==> src/rtl/prog_loader_uart_pkg.sv <==
// Shared constants, state encodings and baud divisor helper for the UART program loader.
// Optional checksum stage is enabled by defining PROG_LOADER_CHKSUM_EN.
package prog_loader_uart_pkg;

  localparam logic [7:0] SYNC_BYTE  = 8'hA5;
  localparam int         OVERSAMPLE = 16;

  typedef enum logic [2:0] {
    ST_IDLE,
    ST_LEN,
    ST_DATA,
    ST_CHK,
    ST_RUN
  } load_state_t;

  typedef enum logic [2:0] {
    RX_IDLE,
    RX_START,
    RX_DATA,
    RX_STOP,
    RX_DONE
  } rx_state_t;

  // Rounded clocks per oversampling tick, never below one.
  function automatic int baud_divisor(input int clk_hz, input int baud);
    int d;
    d = (clk_hz + (baud * OVERSAMPLE) / 2) / (baud * OVERSAMPLE);
    return (d < 1) ? 1 : d;
  endfunction

endpackage

==> src/rtl/prog_loader_uart_rx_byte.sv <==
// 8N1 UART byte receiver with 16x oversampling, glitch-rejected start bit and framing-error report.
// Part of the prog_loader_uart slice (optional macro PROG_LOADER_CHKSUM_EN does not affect this file).
module uart_rx_byte
  import prog_loader_uart_pkg::*;
#(
  parameter int CLK_HZ = 50000000,
  parameter int BAUD   = 115200
) (
  input  logic       clk,
  input  logic       rst_n,
  input  logic       uart_rx,
  output logic [7:0] rx_data,
  output logic       rx_valid,
  output logic       ferr
);

  localparam int          DIV      = baud_divisor(CLK_HZ, BAUD);
  localparam logic [15:0] DIV_LAST = 16'(DIV - 1);

  logic        rx_meta;
  logic        rx_sync;
  logic        rx_prev;
  logic [15:0] div_cnt;
  logic        tick;
  logic [3:0]  os_cnt;
  logic [2:0]  bit_idx;
  logic [7:0]  shreg;
  logic        stop_ok;
  rx_state_t   rx_state;

  always_ff @(posedge clk or negedge rst_n) begin
    if (!rst_n) begin
      rx_meta <= 1'b1;
      rx_sync <= 1'b1;
      rx_prev <= 1'b1;
    end else begin
      rx_meta <= uart_rx;
      rx_sync <= rx_meta;
      rx_prev <= rx_sync;
    end
  end

  // Divider restarts on every start edge so ticks are phase-aligned to the frame.
  always_ff @(posedge clk or negedge rst_n) begin
    if (!rst_n) begin
      div_cnt <= '0;
    end else if (rx_state == RX_IDLE || div_cnt == DIV_LAST) begin
      div_cnt <= '0;
    end else begin
      div_cnt <= div_cnt + 16'd1;
    end
  end

  assign tick = (rx_state != RX_IDLE) && (div_cnt == DIV_LAST);

  always_ff @(posedge clk or negedge rst_n) begin
    if (!rst_n) begin
      rx_state <= RX_IDLE;
      os_cnt   <= '0;
      bit_idx  <= '0;
      shreg    <= '0;
      stop_ok  <= 1'b0;
      rx_data  <= '0;
      rx_valid <= 1'b0;
      ferr     <= 1'b0;
    end else begin
      rx_valid <= 1'b0;
      ferr     <= 1'b0;
      case (rx_state)
        RX_IDLE: begin
          if (rx_prev && !rx_sync) begin
            rx_state <= RX_START;
            os_cnt   <= '0;
          end
        end
        RX_START: begin
          if (tick) begin
            if (os_cnt == 4'd7) begin
              if (rx_sync) begin
                rx_state <= RX_IDLE;
              end else begin
                rx_state <= RX_DATA;
                os_cnt   <= '0;
                bit_idx  <= '0;
              end
            end else begin
              os_cnt <= os_cnt + 4'd1;
            end
          end
        end
        RX_DATA: begin
          if (tick) begin
            if (os_cnt == 4'd15) begin
              shreg  <= {rx_sync, shreg[7:1]};
              os_cnt <= '0;
              if (bit_idx == 3'd7) begin
                rx_state <= RX_STOP;
              end else begin
                bit_idx <= bit_idx + 3'd1;
              end
            end else begin
              os_cnt <= os_cnt + 4'd1;
            end
          end
        end
        RX_STOP: begin
          if (tick) begin
            if (os_cnt == 4'd15) begin
              stop_ok  <= rx_sync;
              rx_state <= RX_DONE;
            end else begin
              os_cnt <= os_cnt + 4'd1;
            end
          end
        end
        RX_DONE: begin
          rx_valid <= stop_ok;
          ferr     <= !stop_ok;
          if (stop_ok) begin
            rx_data <= shreg;
          end
          rx_state <= RX_IDLE;
        end
        default: rx_state <= RX_IDLE;
      endcase
    end
  end

endmodule

==> src/rtl/prog_loader_uart.sv <==
// Frame FSM that writes a UART-delivered program image into BRAM port B and gates cpu_run.
// Define PROG_LOADER_CHKSUM_EN to require and verify a trailing checksum byte.
module prog_loader_uart
  import prog_loader_uart_pkg::*;
#(
  parameter int CLK_HZ = 50000000,
  parameter int BAUD   = 115200,
  parameter int ADDR_W = 11
) (
  input  logic              clk,
  input  logic              rst_n,
  input  logic              uart_rx,
  output logic [ADDR_W-1:0] ram_addr,
  output logic [7:0]        ram_data,
  output logic              ram_we,
  output logic              cpu_run,
  output logic              load_busy,
  output logic              load_err,
  output logic [7:0]        byte_cnt
);

  logic [7:0]  rx_data;
  logic        rx_valid;
  logic        ferr;
  logic [7:0]  len_reg;
  load_state_t state;
`ifdef PROG_LOADER_CHKSUM_EN
  logic [7:0]  checksum;
`endif

  uart_rx_byte #(
    .CLK_HZ (CLK_HZ),
    .BAUD   (BAUD)
  ) u_rx (
    .clk      (clk),
    .rst_n    (rst_n),
    .uart_rx  (uart_rx),
    .rx_data  (rx_data),
    .rx_valid (rx_valid),
    .ferr     (ferr)
  );

  // A length of zero means 256: the wrap of byte_cnt+1 back to zero ends the frame.
  always_ff @(posedge clk or negedge rst_n) begin
    if (!rst_n) begin
      state     <= ST_IDLE;
      len_reg   <= '0;
      ram_addr  <= '0;
      ram_data  <= '0;
      ram_we    <= 1'b0;
      cpu_run   <= 1'b0;
      load_busy <= 1'b0;
      load_err  <= 1'b0;
      byte_cnt  <= '0;
`ifdef PROG_LOADER_CHKSUM_EN
      checksum  <= '0;
`endif
    end else begin
      ram_we <= 1'b0;
      case (state)
        ST_IDLE, ST_RUN: begin
          if (rx_valid && rx_data == SYNC_BYTE) begin
            load_err  <= 1'b0;
            byte_cnt  <= '0;
            cpu_run   <= 1'b0;
            load_busy <= 1'b1;
            state     <= ST_LEN;
`ifdef PROG_LOADER_CHKSUM_EN
            checksum  <= '0;
`endif
          end else if (state == ST_RUN) begin
            cpu_run <= 1'b1;
          end
        end
        ST_LEN: begin
          if (ferr) begin
            load_err  <= 1'b1;
            load_busy <= 1'b0;
            state     <= ST_IDLE;
          end else if (rx_valid) begin
            len_reg <= rx_data;
            state   <= ST_DATA;
          end
        end
        ST_DATA: begin
          if (ferr) begin
            load_err  <= 1'b1;
            load_busy <= 1'b0;
            state     <= ST_IDLE;
          end else if (rx_valid) begin
            ram_addr <= ADDR_W'(byte_cnt);
            ram_data <= rx_data;
            ram_we   <= 1'b1;
            byte_cnt <= byte_cnt + 8'd1;
`ifdef PROG_LOADER_CHKSUM_EN
            checksum <= checksum + rx_data;
            if ((byte_cnt + 8'd1) == len_reg) begin
              state <= ST_CHK;
            end
`else
            if ((byte_cnt + 8'd1) == len_reg) begin
              load_busy <= 1'b0;
              state     <= ST_RUN;
            end
`endif
          end
        end
`ifdef PROG_LOADER_CHKSUM_EN
        ST_CHK: begin
          if (ferr) begin
            load_err  <= 1'b1;
            load_busy <= 1'b0;
            state     <= ST_IDLE;
          end else if (rx_valid) begin
            load_busy <= 1'b0;
            if (rx_data == checksum) begin
              cpu_run <= 1'b1;
              state   <= ST_RUN;
            end else begin
              load_err <= 1'b1;
              state    <= ST_IDLE;
            end
          end
        end
`endif
        default: begin
          load_busy <= 1'b0;
          state     <= ST_IDLE;
        end
      endcase
    end
  end

endmodule

==> config.mk <==
export PLATFORM = asap7
export DESIGN_NAME = prog_loader_uart
export DESIGN_NICKNAME = d
export VERILOG_FILES = /design/src/rtl/prog_loader_uart_pkg.sv /design/src/rtl/prog_loader_uart_rx_byte.sv /design/src/rtl/prog_loader_uart.sv
export SDC_FILE = /design/constraint.sdc
export NUM_CORES = 1
export LEC_CHECK = 0
export BUFFER_PORTS_ARGS = -buffer_cell BUFx4_ASAP7_75t_R
export CAP_MARGIN = 0
export CORE_MARGIN = 1.5
export CORE_UTILIZATION = 40
export CORNER = BC
export DETAILED_ROUTE_END_ITERATION = 10
export MAX_ROUTING_LAYER = M5
export SLEW_MARGIN = 20
export SYNTH_ARGS = -nofsm -noshare
export SYNTH_HDL_FRONTEND = slang
export SYNTH_HIERARCHICAL = 1
export SYNTH_MINIMUM_KEEP_SIZE = 0
export SYNTH_SLANG_ARGS = --single-unit
export TNS_END_PERCENT = 30
==> constraint.sdc <==
# times in ps, capacitances in fF
create_clock -name clk -period 260 [get_ports clk]
set_input_delay 13 -clock clk [delete_from_list [all_inputs] [get_ports clk]]
set_output_delay 13 -clock clk [all_outputs]
set_load 1 [all_outputs]
==> asap7_excerpts/config.mk <==
# Excerpt of asap7/config.mk
# A value set with ?= is a default, which the design's own settings replace.
export DONT_USE_CELLS          = *x1p*_ASAP7* *xp*_ASAP7*
export DONT_USE_CELLS          += SDF* ICG*
export PLACE_DENSITY ?= 0.60
export MIN_ROUTING_LAYER       ?= M2
export MIN_CLK_ROUTING_LAYER   ?= M4
export MAX_ROUTING_LAYER       ?= M7
==> asap7_excerpts/tech.lef <==
# Excerpt of asap7/lef/asap7_tech_1x_201209.lef
LAYER M2
  TYPE ROUTING ;
  DIRECTION HORIZONTAL ;
  WIDTH 0.018 ;
  PITCH 0.045 0.036 ;
END M2
LAYER M3
  TYPE ROUTING ;
  DIRECTION VERTICAL ;
  PITCH 0.036 ;
  WIDTH 0.018 ;
END M3
LAYER M4
  TYPE ROUTING ;
  DIRECTION HORIZONTAL ;
  PITCH 0.048 ;
  WIDTH 0.024 ;
END M4
LAYER M5
  TYPE ROUTING ;
  DIRECTION VERTICAL ;
  PITCH 0.048 ;
  WIDTH 0.024 ;
END M5
LAYER M6
  TYPE ROUTING ;
  DIRECTION HORIZONTAL ;
  PITCH 0.064 ;
  WIDTH 0.032 ;
END M6
LAYER M7
  TYPE ROUTING ;
  DIRECTION VERTICAL ;
  PITCH 0.064 ;
  WIDTH 0.032 ;
  TYPE ROUTING ;
  DIRECTION VERTICAL ;
END M7
# Excerpt of asap7/lef/asap7sc7p5t_28_R_1x_220121a.lef
SITE asap7sc7p5t
  CLASS CORE ;
  SIZE 0.054 BY 0.270 ;
END asap7sc7p5t
==> asap7_excerpts/setRC.tcl <==
# Excerpt of asap7/setRC.tcl
# kohm/um and fF/um, for estimates until the routed wires are extracted.
set_layer_rc -layer M2 -resistance 4.62311E-02 -capacitance 1.84542E-01
set_layer_rc -layer M3 -resistance 3.63251E-02 -capacitance 1.53955E-01
set_layer_rc -layer M4 -resistance 2.03083E-02 -capacitance 1.89434E-01
set_layer_rc -layer M5 -resistance 1.93005E-02 -capacitance 1.71593E-01
set_layer_rc -layer M6 -resistance 1.18619E-02 -capacitance 1.76146E-01
set_layer_rc -layer M7 -resistance 1.25311E-02 -capacitance 1.47030E-01
set_wire_rc -signal -resistance 3.23151E-02 -capacitance 1.73323E-01
set_wire_rc -clock -resistance 5.13971E-02 -capacitance 1.44549E-01
==> asap7_excerpts/cells.lib <==
/* Parts of the Liberty data used for synthesis and timing (excerpt, values as in the source).
   Cells: for some kinds of gate, the type with the most total area after synthesis. Some cells of
   the worst setup path after synthesis are included. Some of that path's arcs have their delay
   table, with only the index points near the path's slews and loads. Further tables are examples,
   with their first few index points only. All files have the units and conditions of the first.
   Everything else is left out. */
/* asap7/lib/NLDM/asap7sc7p5t_AO_RVT_FF_nldm_211120.lib.gz */
library (asap7sc7p5t_AO_RVT_FF_nldm_211120) {
  delay_model : table_lookup;
  capacitive_load_unit (1,ff);
  leakage_power_unit : "1pW";
  time_unit : "1ps";
  voltage_unit : "1V";
  nom_temperature : 0;
  nom_voltage : 0.77;
  operating_conditions (PVT_0P77V_0C) {
    process : 1;
    temperature : 0;
    voltage : 0.77;
  }
  cell (AO21x1_ASAP7_75t_R) {
    area : 0.08748;
    leakage_power () {
      value : 82.0151;
    }
    pin (Y) {
      direction : output;
      function : "(A1 * A2) + (B)";
      max_capacitance : 46.08;
    }
    pin (A1) {
      direction : input;
      capacitance : 0.620008;
      rise_capacitance : 0.620008;
      fall_capacitance : 0.611597;
    }
    pin (A2) {
      direction : input;
      capacitance : 0.634173;
      rise_capacitance : 0.634173;
      fall_capacitance : 0.634001;
    }
    pin (B) {
      direction : input;
      capacitance : 0.634463;
      rise_capacitance : 0.626818;
      fall_capacitance : 0.634463;
    }
  }
}
/* asap7/lib/NLDM/asap7sc7p5t_OA_RVT_FF_nldm_211120.lib.gz */
library (asap7sc7p5t_OA_RVT_FF_nldm_211120) {
  cell (OA21x2_ASAP7_75t_R) {
    area : 0.10206;
    leakage_power () {
      value : 118.393;
    }
    pin (Y) {
      direction : output;
      function : "(A1 * B) + (A2 * B)";
      max_capacitance : 92.16;
    }
    pin (A1) {
      direction : input;
      capacitance : 0.618357;
      rise_capacitance : 0.61012;
      fall_capacitance : 0.618357;
    }
    pin (A2) {
      direction : input;
      capacitance : 0.64849;
      rise_capacitance : 0.64849;
      fall_capacitance : 0.648421;
    }
    pin (B) {
      direction : input;
      capacitance : 0.636321;
      rise_capacitance : 0.636321;
      fall_capacitance : 0.629252;
    }
  }
}
/* asap7/lib/NLDM/asap7sc7p5t_SIMPLE_RVT_FF_nldm_211120.lib.gz */
library (asap7sc7p5t_SIMPLE_RVT_FF_nldm_250407) {
  lu_table_template (delay_template_7x7) {
    variable_1 : input_net_transition;
    variable_2 : total_output_net_capacitance;
  }
  power_lut_template (power_template_7x7) {
    variable_1 : input_transition_time;
    variable_2 : total_output_net_capacitance;
  }
  cell (AND2x4_ASAP7_75t_R) {
    area : 0.1458;
    pin (Y) {
      direction : output;
      function : "(A * B)";
      max_capacitance : 184.32;
      timing () {
        related_pin : "B";
        timing_sense : positive_unate;
        timing_type : combinational;
        cell_rise (delay_template_7x7) {
          index_1 ("5, 10");
          index_2 ("2.88, 5.76");
          values ( \
            "14.0492, 16.5452", \
            "15.5063, 17.9984" \
          );
        }
      }
    }
    pin (A) {
      direction : input;
      capacitance : 1.12829;
      rise_capacitance : 1.12829;
      fall_capacitance : 1.10568;
    }
    pin (B) {
      direction : input;
      capacitance : 1.0873;
      rise_capacitance : 1.08537;
      fall_capacitance : 1.0873;
    }
  }
  cell (NAND2x1_ASAP7_75t_R) {
    area : 0.08748;
    cell_leakage_power : 73.0228;
    leakage_power () {
      value : 73.0228;
    }
    pin (Y) {
      direction : output;
      function : "(!A) + (!B)";
      max_capacitance : 46.08;
      internal_power () {
        related_pin : "B";
        rise_power (power_template_7x7) {
          index_1 ("5, 10");
          index_2 ("0.72, 1.44, 2.88");
          values ( \
            "0.258992, 0.283162, 0.305277", \
            "0.236216, 0.257186, 0.281577" \
          );
        }
      }
    }
    pin (A) {
      direction : input;
      capacitance : 1.07898;
      rise_capacitance : 1.07898;
      fall_capacitance : 1.04531;
    }
    pin (B) {
      direction : input;
      capacitance : 1.08055;
      rise_capacitance : 1.07894;
      fall_capacitance : 1.08055;
    }
  }
  cell (OR2x2_ASAP7_75t_R) {
    area : 0.08748;
    pin (Y) {
      direction : output;
      function : "(A) + (B)";
      max_capacitance : 92.16;
      timing () {
        related_pin : "B";
        timing_sense : positive_unate;
        timing_type : combinational;
        cell_fall (delay_template_7x7) {
          index_1 ("5, 10, 20");
          index_2 ("2.88, 5.76");
          values ( \
            "18.6723, 22.7741", \
            "20.1673, 24.2669", \
            "23.1828, 27.2918" \
          );
        }
      }
    }
    pin (A) {
      direction : input;
      capacitance : 0.574119;
      rise_capacitance : 0.561511;
      fall_capacitance : 0.574119;
    }
    pin (B) {
      direction : input;
      capacitance : 0.572042;
      rise_capacitance : 0.572042;
      fall_capacitance : 0.571471;
    }
  }
  cell (OR3x1_ASAP7_75t_R) {
    area : 0.08748;
    pin (Y) {
      direction : output;
      function : "(A) + (B) + (C)";
      max_capacitance : 46.08;
      timing () {
        related_pin : "C";
        timing_sense : positive_unate;
        timing_type : combinational;
        cell_fall (delay_template_7x7) {
          index_1 ("10, 20");
          index_2 ("0.72, 1.44, 2.88");
          values ( \
            "20.6325, 23.1986, 27.4568", \
            "22.3352, 24.8895, 29.1497" \
          );
        }
      }
    }
    pin (A) {
      direction : input;
      capacitance : 0.653695;
      rise_capacitance : 0.653695;
      fall_capacitance : 0.652467;
    }
    pin (B) {
      direction : input;
      capacitance : 0.613187;
      rise_capacitance : 0.60146;
      fall_capacitance : 0.613187;
    }
    pin (C) {
      direction : input;
      capacitance : 0.646268;
      rise_capacitance : 0.633163;
      fall_capacitance : 0.646268;
    }
  }
  cell (OR4x1_ASAP7_75t_R) {
    area : 0.10206;
    pin (Y) {
      direction : output;
      function : "(A) + (B) + (C) + (D)";
      max_capacitance : 46.08;
      timing () {
        related_pin : "C";
        timing_sense : positive_unate;
        timing_type : combinational;
        cell_fall (delay_template_7x7) {
          index_1 ("10, 20, 40, 80");
          index_2 ("1.44, 2.88");
          values ( \
            "28.7735, 33.4832", \
            "30.5369, 35.2469", \
            "33.6204, 38.3894", \
            "38.3431, 43.2666" \
          );
        }
      }
    }
    pin (A) {
      direction : input;
      capacitance : 0.65693;
      rise_capacitance : 0.65693;
      fall_capacitance : 0.65538;
    }
    pin (B) {
      direction : input;
      capacitance : 0.613645;
      rise_capacitance : 0.602144;
      fall_capacitance : 0.613645;
    }
    pin (C) {
      direction : input;
      capacitance : 0.612334;
      rise_capacitance : 0.599666;
      fall_capacitance : 0.612334;
    }
    pin (D) {
      direction : input;
      capacitance : 0.630443;
      rise_capacitance : 0.61667;
      fall_capacitance : 0.630443;
    }
  }
  cell (XOR2x2_ASAP7_75t_R) {
    area : 0.16038;
    pin (Y) {
      direction : output;
      function : "(A * !B) + (!A * B)";
      max_capacitance : 92.16;
      timing () {
        related_pin : "B";
        timing_sense : non_unate;
        timing_type : combinational;
        cell_rise (delay_template_7x7) {
          index_1 ("10, 20");
          index_2 ("1.44, 2.88, 5.76");
          values ( \
            "25.3921, 28.0178, 32.4869", \
            "28.3523, 30.9757, 35.4471" \
          );
        }
      }
    }
    pin (A) {
      direction : input;
      capacitance : 0.995826;
      rise_capacitance : 0.918719;
      fall_capacitance : 0.995826;
    }
    pin (B) {
      direction : input;
      capacitance : 1.08174;
      rise_capacitance : 1.08174;
      fall_capacitance : 1.0752;
    }
  }
}
/* asap7/lib/NLDM/asap7sc7p5t_SEQ_RVT_FF_nldm_220123.lib */
library (asap7sc7p5t_SEQ_RVT_FF_nldm_220123) {
  lu_table_template (delay_template_7x7) {
    variable_1 : input_net_transition;
    variable_2 : total_output_net_capacitance;
  }
  power_lut_template (passive_power_template_7x1) {
    variable_1 : input_transition_time;
  }
  cell (DFFASRHQNx1_ASAP7_75t_R) {
    area : 0.37908;
    leakage_power () {
      value : 190.671;
    }
    pin (QN) {
      direction : output;
      function : "IQN";
      max_capacitance : 46.08;
      timing () {
        related_pin : "CLK";
        timing_sense : non_unate;
        timing_type : rising_edge;
        cell_fall (delay_template_7x7) {
          index_1 ("5, 10");
          index_2 ("2.88, 5.76");
          values ( \
            "46.7566, 56.3899", \
            "48.2945, 57.9249" \
          );
        }
      }
    }
    pin (CLK) {
      direction : input;
      capacitance : 0.503152;
      rise_capacitance : 0.503152;
      fall_capacitance : 0.502958;
      internal_power () {
        when : "(!D * !RESETN * !SETN * !QN)";
        rise_power (passive_power_template_7x1) {
          index_1 ("5, 10");
          values ( \
            "0.3345, 0.32966" \
          );
        }
      }
    }
    pin (D) {
      direction : input;
      capacitance : 0.623429;
      rise_capacitance : 0.623429;
      fall_capacitance : 0.620511;
    }
    pin (RESETN) {
      direction : input;
      capacitance : 0.802909;
      rise_capacitance : 0.802909;
      fall_capacitance : 0.800303;
    }
    pin (SETN) {
      direction : input;
      capacitance : 1.16446;
      rise_capacitance : 1.16211;
      fall_capacitance : 1.16446;
    }
    ff (IQN,IQNN) {
      clear : "!SETN";
      clocked_on : "CLK";
      next_state : "!D";
      preset : "!RESETN";
    }
  }
}
# Use of the excerpt's cells after synthesis
# synth_cell_usage
lib_cell	count	area_um2
DFFASRHQNx1	87	32.980
NAND2x1	46	4.024
OA21x2	35	3.572
AO21x1	31	2.712
OR3x1	14	1.225
OR2x2	12	1.050
OR4x1	4	0.408
XOR2x2	2	0.321
AND2x4	1	0.146
types not in the excerpt (26)	224	19.712
all cells	456	66.149

# Slew, load and delay along the worst setup path after synthesis
# OpenSTA, ideal clock, no wires.
# synth_path_start
kind	reg-to-reg
launch_clk_at_ps	0.0
# synth_path_arcs
lib_cell	arc	edges	input_slew_ps	output_load_fF	cell_delay_ps
DFFASRHQNx1	CLK->QN	rise->fall	0.0	5.13	52.8
OR5x1	C->Y	fall->fall	37.5	3.51	45.6
OR4x1	C->Y	fall->fall	25.9	2.25	34.1
OR2x2	B->Y	fall->fall	18.0	4.50	24.9
OR3x1	C->Y	fall->fall	15.7	1.68	24.9
XOR2x2	B->Y	fall->rise	13.6	1.09	25.8
AND2x4	B->Y	rise->rise	8.1	0.62	13.0
# synth_capture
t_arrival_ps	221.0
required_ps	245.4
path_slack_ps	24.4

==> summary.txt <==
Hold path
  – Hold WC Path Type: in -> reg

Logic synthesis
  – #FFs+latches synth: 87
  – Synth top area cells: DFFASRHQNx1, NAND2x1, OA21x2
  – Avg Cell Area, Syn: between 0.1 and 0.15 um2
  – Cell Area, Synth: 66.1 um2
  – Cell taking the most area after synthesis: DFFASRHQNx1
  – Cell variety after synth: 35
  – Sequential area share after synthesis: 0.499
  – Yosys warning total: 33
  – Top-area cell type share of the netlist area: 0.499
  – Post-Synthesis Cells: around 460

Detailed routing
  – DRC: 0
  – Post-route ant nets: 0
  – Vias: 4335
  – DRT Wirelength: ~1200 um
  – Routed vias/inst: 6.39
  – Drt first pass iters: 2
  – Initial DRC count: 130
  – Wire per inst: 1.74 um

Critical path
  – CP max stage cell: DFFASRHQNx1
  – Cell Chain, Critical Path: OR5x1 -> OR4x1 -> OR2x2 -> OR3x1 -> XOR2x2 -> AND2x4
  – CP peak stage delay: 53 ps
  – Worst-path fanout max: 5
  – Nature of the critical path endpoint: flip-flop
  – R2r setup slk: 18 ps
  – FF-to-FF Start: u_rx/div_cnt[3]
  – Setup CP Type: reg -> reg
  – Worst Path Required: 295 ps
  – WP depth: 6
  – Worst setup SP type: flip-flop
  – Crit path capture: u_rx/div_cnt[15]
  – Crit path from: u_rx/div_cnt[3]
  – Worst Reg-to-Reg Cells: 6
  – WP buf/inv: 0
  – R2R Path End: u_rx/div_cnt[15]
  – Arr. time, crit path: 277 ps
  – Top delay family on crit path: simple AND/OR/NAND/NOR gates

Clock network
  – TritonCTS sink count: 87
  – Clock transition at the registers of the reported paths: 19 ps
  – CTS Buffer Depth: 2
  – Skew-Pair Late Insertion Delay: 49 ps
  – CTS tree: built
  – CTS root buf: BUFx4
  – Post-CTS Setup Inserts: 0
  – H-tree levels: 3
  – TritonCTS Buffers: 9

Timing
  – Final setup viols: 0
  – Final count of hold timing violations: 0
  – RSZ-0062 raised after global routing: false
  – Setup_tns: 0 ps
  – Slew margin rel.: 0.480
  – Max-slew violation count: 0
  – Final worst-path cycle share: 0.931
  – Skew final: 3.24 ps
  – Worst slew pin tran: 166 ps
  – Fmax: 4.13 GHz
  – Min Clock Period, post-route: 242 ps

Floorplan
  – Site Rows: 47
  – Chip Height: 15.9 um
  – Top-Level Pins: 34
  – Total die area: ~250 um2
  – Initial Utilization: 0.407
  – Die Width: approximately 16 um
  – Core area: 162 um2

Placed design
  – Port Buf Inserts: 30
  – RD Place Congestion: approximately 0.57
  – Placed wire-length estimate: 846 um
  – Placed Area: 74.9 um2

Final layout
  – Share of cells above drive strength 1: 0.271
  – Area Growth Syn to Fin: 16.9%
  – Final Net Count: 582
  – Post-route design area: 77.3 um2
  – Ant diodes: 0
  – Max reg flops: 16
  – Reg with most FFs: u_rx/div_cnt

Global routing
  – Vias in the first global route: 4083
  – GR peak layer: M2
  – Total Routing Usage GR: 0.0787
  – M4 Use GR: 0.0166
  – Largest net degree at the start of global routing: 50
  – Global-route wire length before repair: 1980 um
  – Grt M3 use: 0.125
  – GR Util M2: 0.133
  – GRT overflow: 0

Pwr
  – Max IR drop VDD: 3.84 mV
  – Pleak: between 30 and 40 nW
  – PD cells: 12800 nW/um2

Flow run
  – # Max-Cap Violations: 0

Run status
  – Status: finished clean
## metrics by stage
| stage | total power, mW | worst slack, ps | utilization | cells | hold slack [ps] |
|---|---|---|---|---|---|
| 6_report | 0.987 | 18.0 | 0.476 | 678 | 3.70 |
| 5_1_grt | 1.03 | 11.8 | 0.476 | 678 | 1.26 |
| 4_1_cts | 0.994 | 18.6 | 0.476 | 678 | 1.21 |
| 3_5_place_dp | 0.651 | 23.1 | 0.461 | 654 | 19.4 |
| 3_3_place_gp | 0.648 | 25.6 | 0.461 | 654 | 19.4 |
| 2_1_floorplan | 0.615 | 24.4 | - | 543 | -12.8 |
## area by class of cell
cell class                      instances  area, um2
Clock buffer                           13       1.63
Clock inverter                          3      0.277
Fill cell                             846       85.1
Inverter                               61       2.70
Multi-Input combinational cell        279       28.3
Sequential cell                        87       33.0
Tap cell                               94       2.74
Tie cell                               90       3.94
Timing Repair Buffer                   51       4.78
## worst min path at each step
stage,startpoint,to,slack (ps),depth (start not counted)
2_1_floorplan,rst_n,u_rx/rx_meta,-13,0
3_3_place_gp,uart_rx,u_rx/rx_meta,19,1
3_5_place_dp,uart_rx,u_rx/rx_meta,19,1
4_1_cts,uart_rx,u_rx/rx_meta,1,4
5_1_grt,uart_rx,u_rx/rx_meta,1,4
6_report,uart_rx,u_rx/rx_meta,4,4
## Yosys cell counts
cell type     n
AND2x2       17
AND2x4        1
AND3x1       28
AND3x2        2
AND4x1       13
AND5x1        7
AND5x2        1
AO21x1       31
AO21x2        1
AO31x2        1
AO32x1        6
AOI21x1      14
BUFx2        22
BUFx3         2
BUFx4f        1
BUFx6f        1
DFFASRHQNx1  87
INVx1        59
INVx2         2
NAND2x1      46
NOR2x1        6
NOR3x1        1
OA211x2       6
OA21x2       35
OA31x2        1
OAI21x1      15
OR2x2        12
OR3x1        14
OR4x1         4
OR5x1         4
TIEHIx1       2
TIELOx1       1
XNOR2x1       1
XNOR2x2      10
XOR2x2        2
## tightest hold or removal path, cell delays in order
cell and delay, ps:
BUFx2 10, BUFx2 12, BUFx4 17, BUFx2 13
## kinds of logic (layout without fill, tap and decap cells)
group | Yosys count | in the layout | synth area share
and+or+nand+nor | 156 | 156 | 0.220
AOI/OAI and AO/OA | 110 | 110 | 0.176
DFF | 87 | 87 | 0.499
buffers and inverters | 87 | 128 | 0.0716
xor gates and xnor gates | 13 | 13 | 0.0317
other | 3 | 90 | 0.00198
## where the power goes
| group | leakage [nW] | total, mW | switching (mW) | internal, mW |
|---|---|---|---|---|
| combinational | 29.4 | 0.264 | 0.149 | 0.114 |
| sequential | 8.80 | 0.382 | 0.0458 | 0.336 |
| clock | 1.55 | 0.341 | 0.177 | 0.164 |
| total | 39.8 | 0.987 | 0.372 | 0.615 |
## cell usage in the layout (no fill, tap or decap), drive strengths merged, types with 8 or more instances in the layout
| master | n |
|---|---|
| INV | 64 |
| AO21 | 32 |
| OR2 | 12 |
| AND4 | 13 |
| XNOR2 | 11 |
| DFFASRHQN | 87 |
| NAND2 | 46 |
| BUF | 64 |
| TIEHI | 87 |
| AOI21 | 14 |
| OA21 | 35 |
| AND3 | 30 |
| AND2 | 18 |
| OAI21 | 15 |
| OR3 | 14 |
| AND5 | 8 |
## timing repair
item | 4_1_cts | 5_1_grt
hold buffers | 8 | 0
gates resized for setup | 0 | 0
endpoints found under the hold margin | 51 | 0
## layer usage
layer  vias to the layer above  wire (um)
M1                        1680          -
M2                        2459        471
M3                         170        613
M4                          26         64
M5                           0         33
M6                           0          0
M7                           -          0
Power figures use the tool's default switching activity.
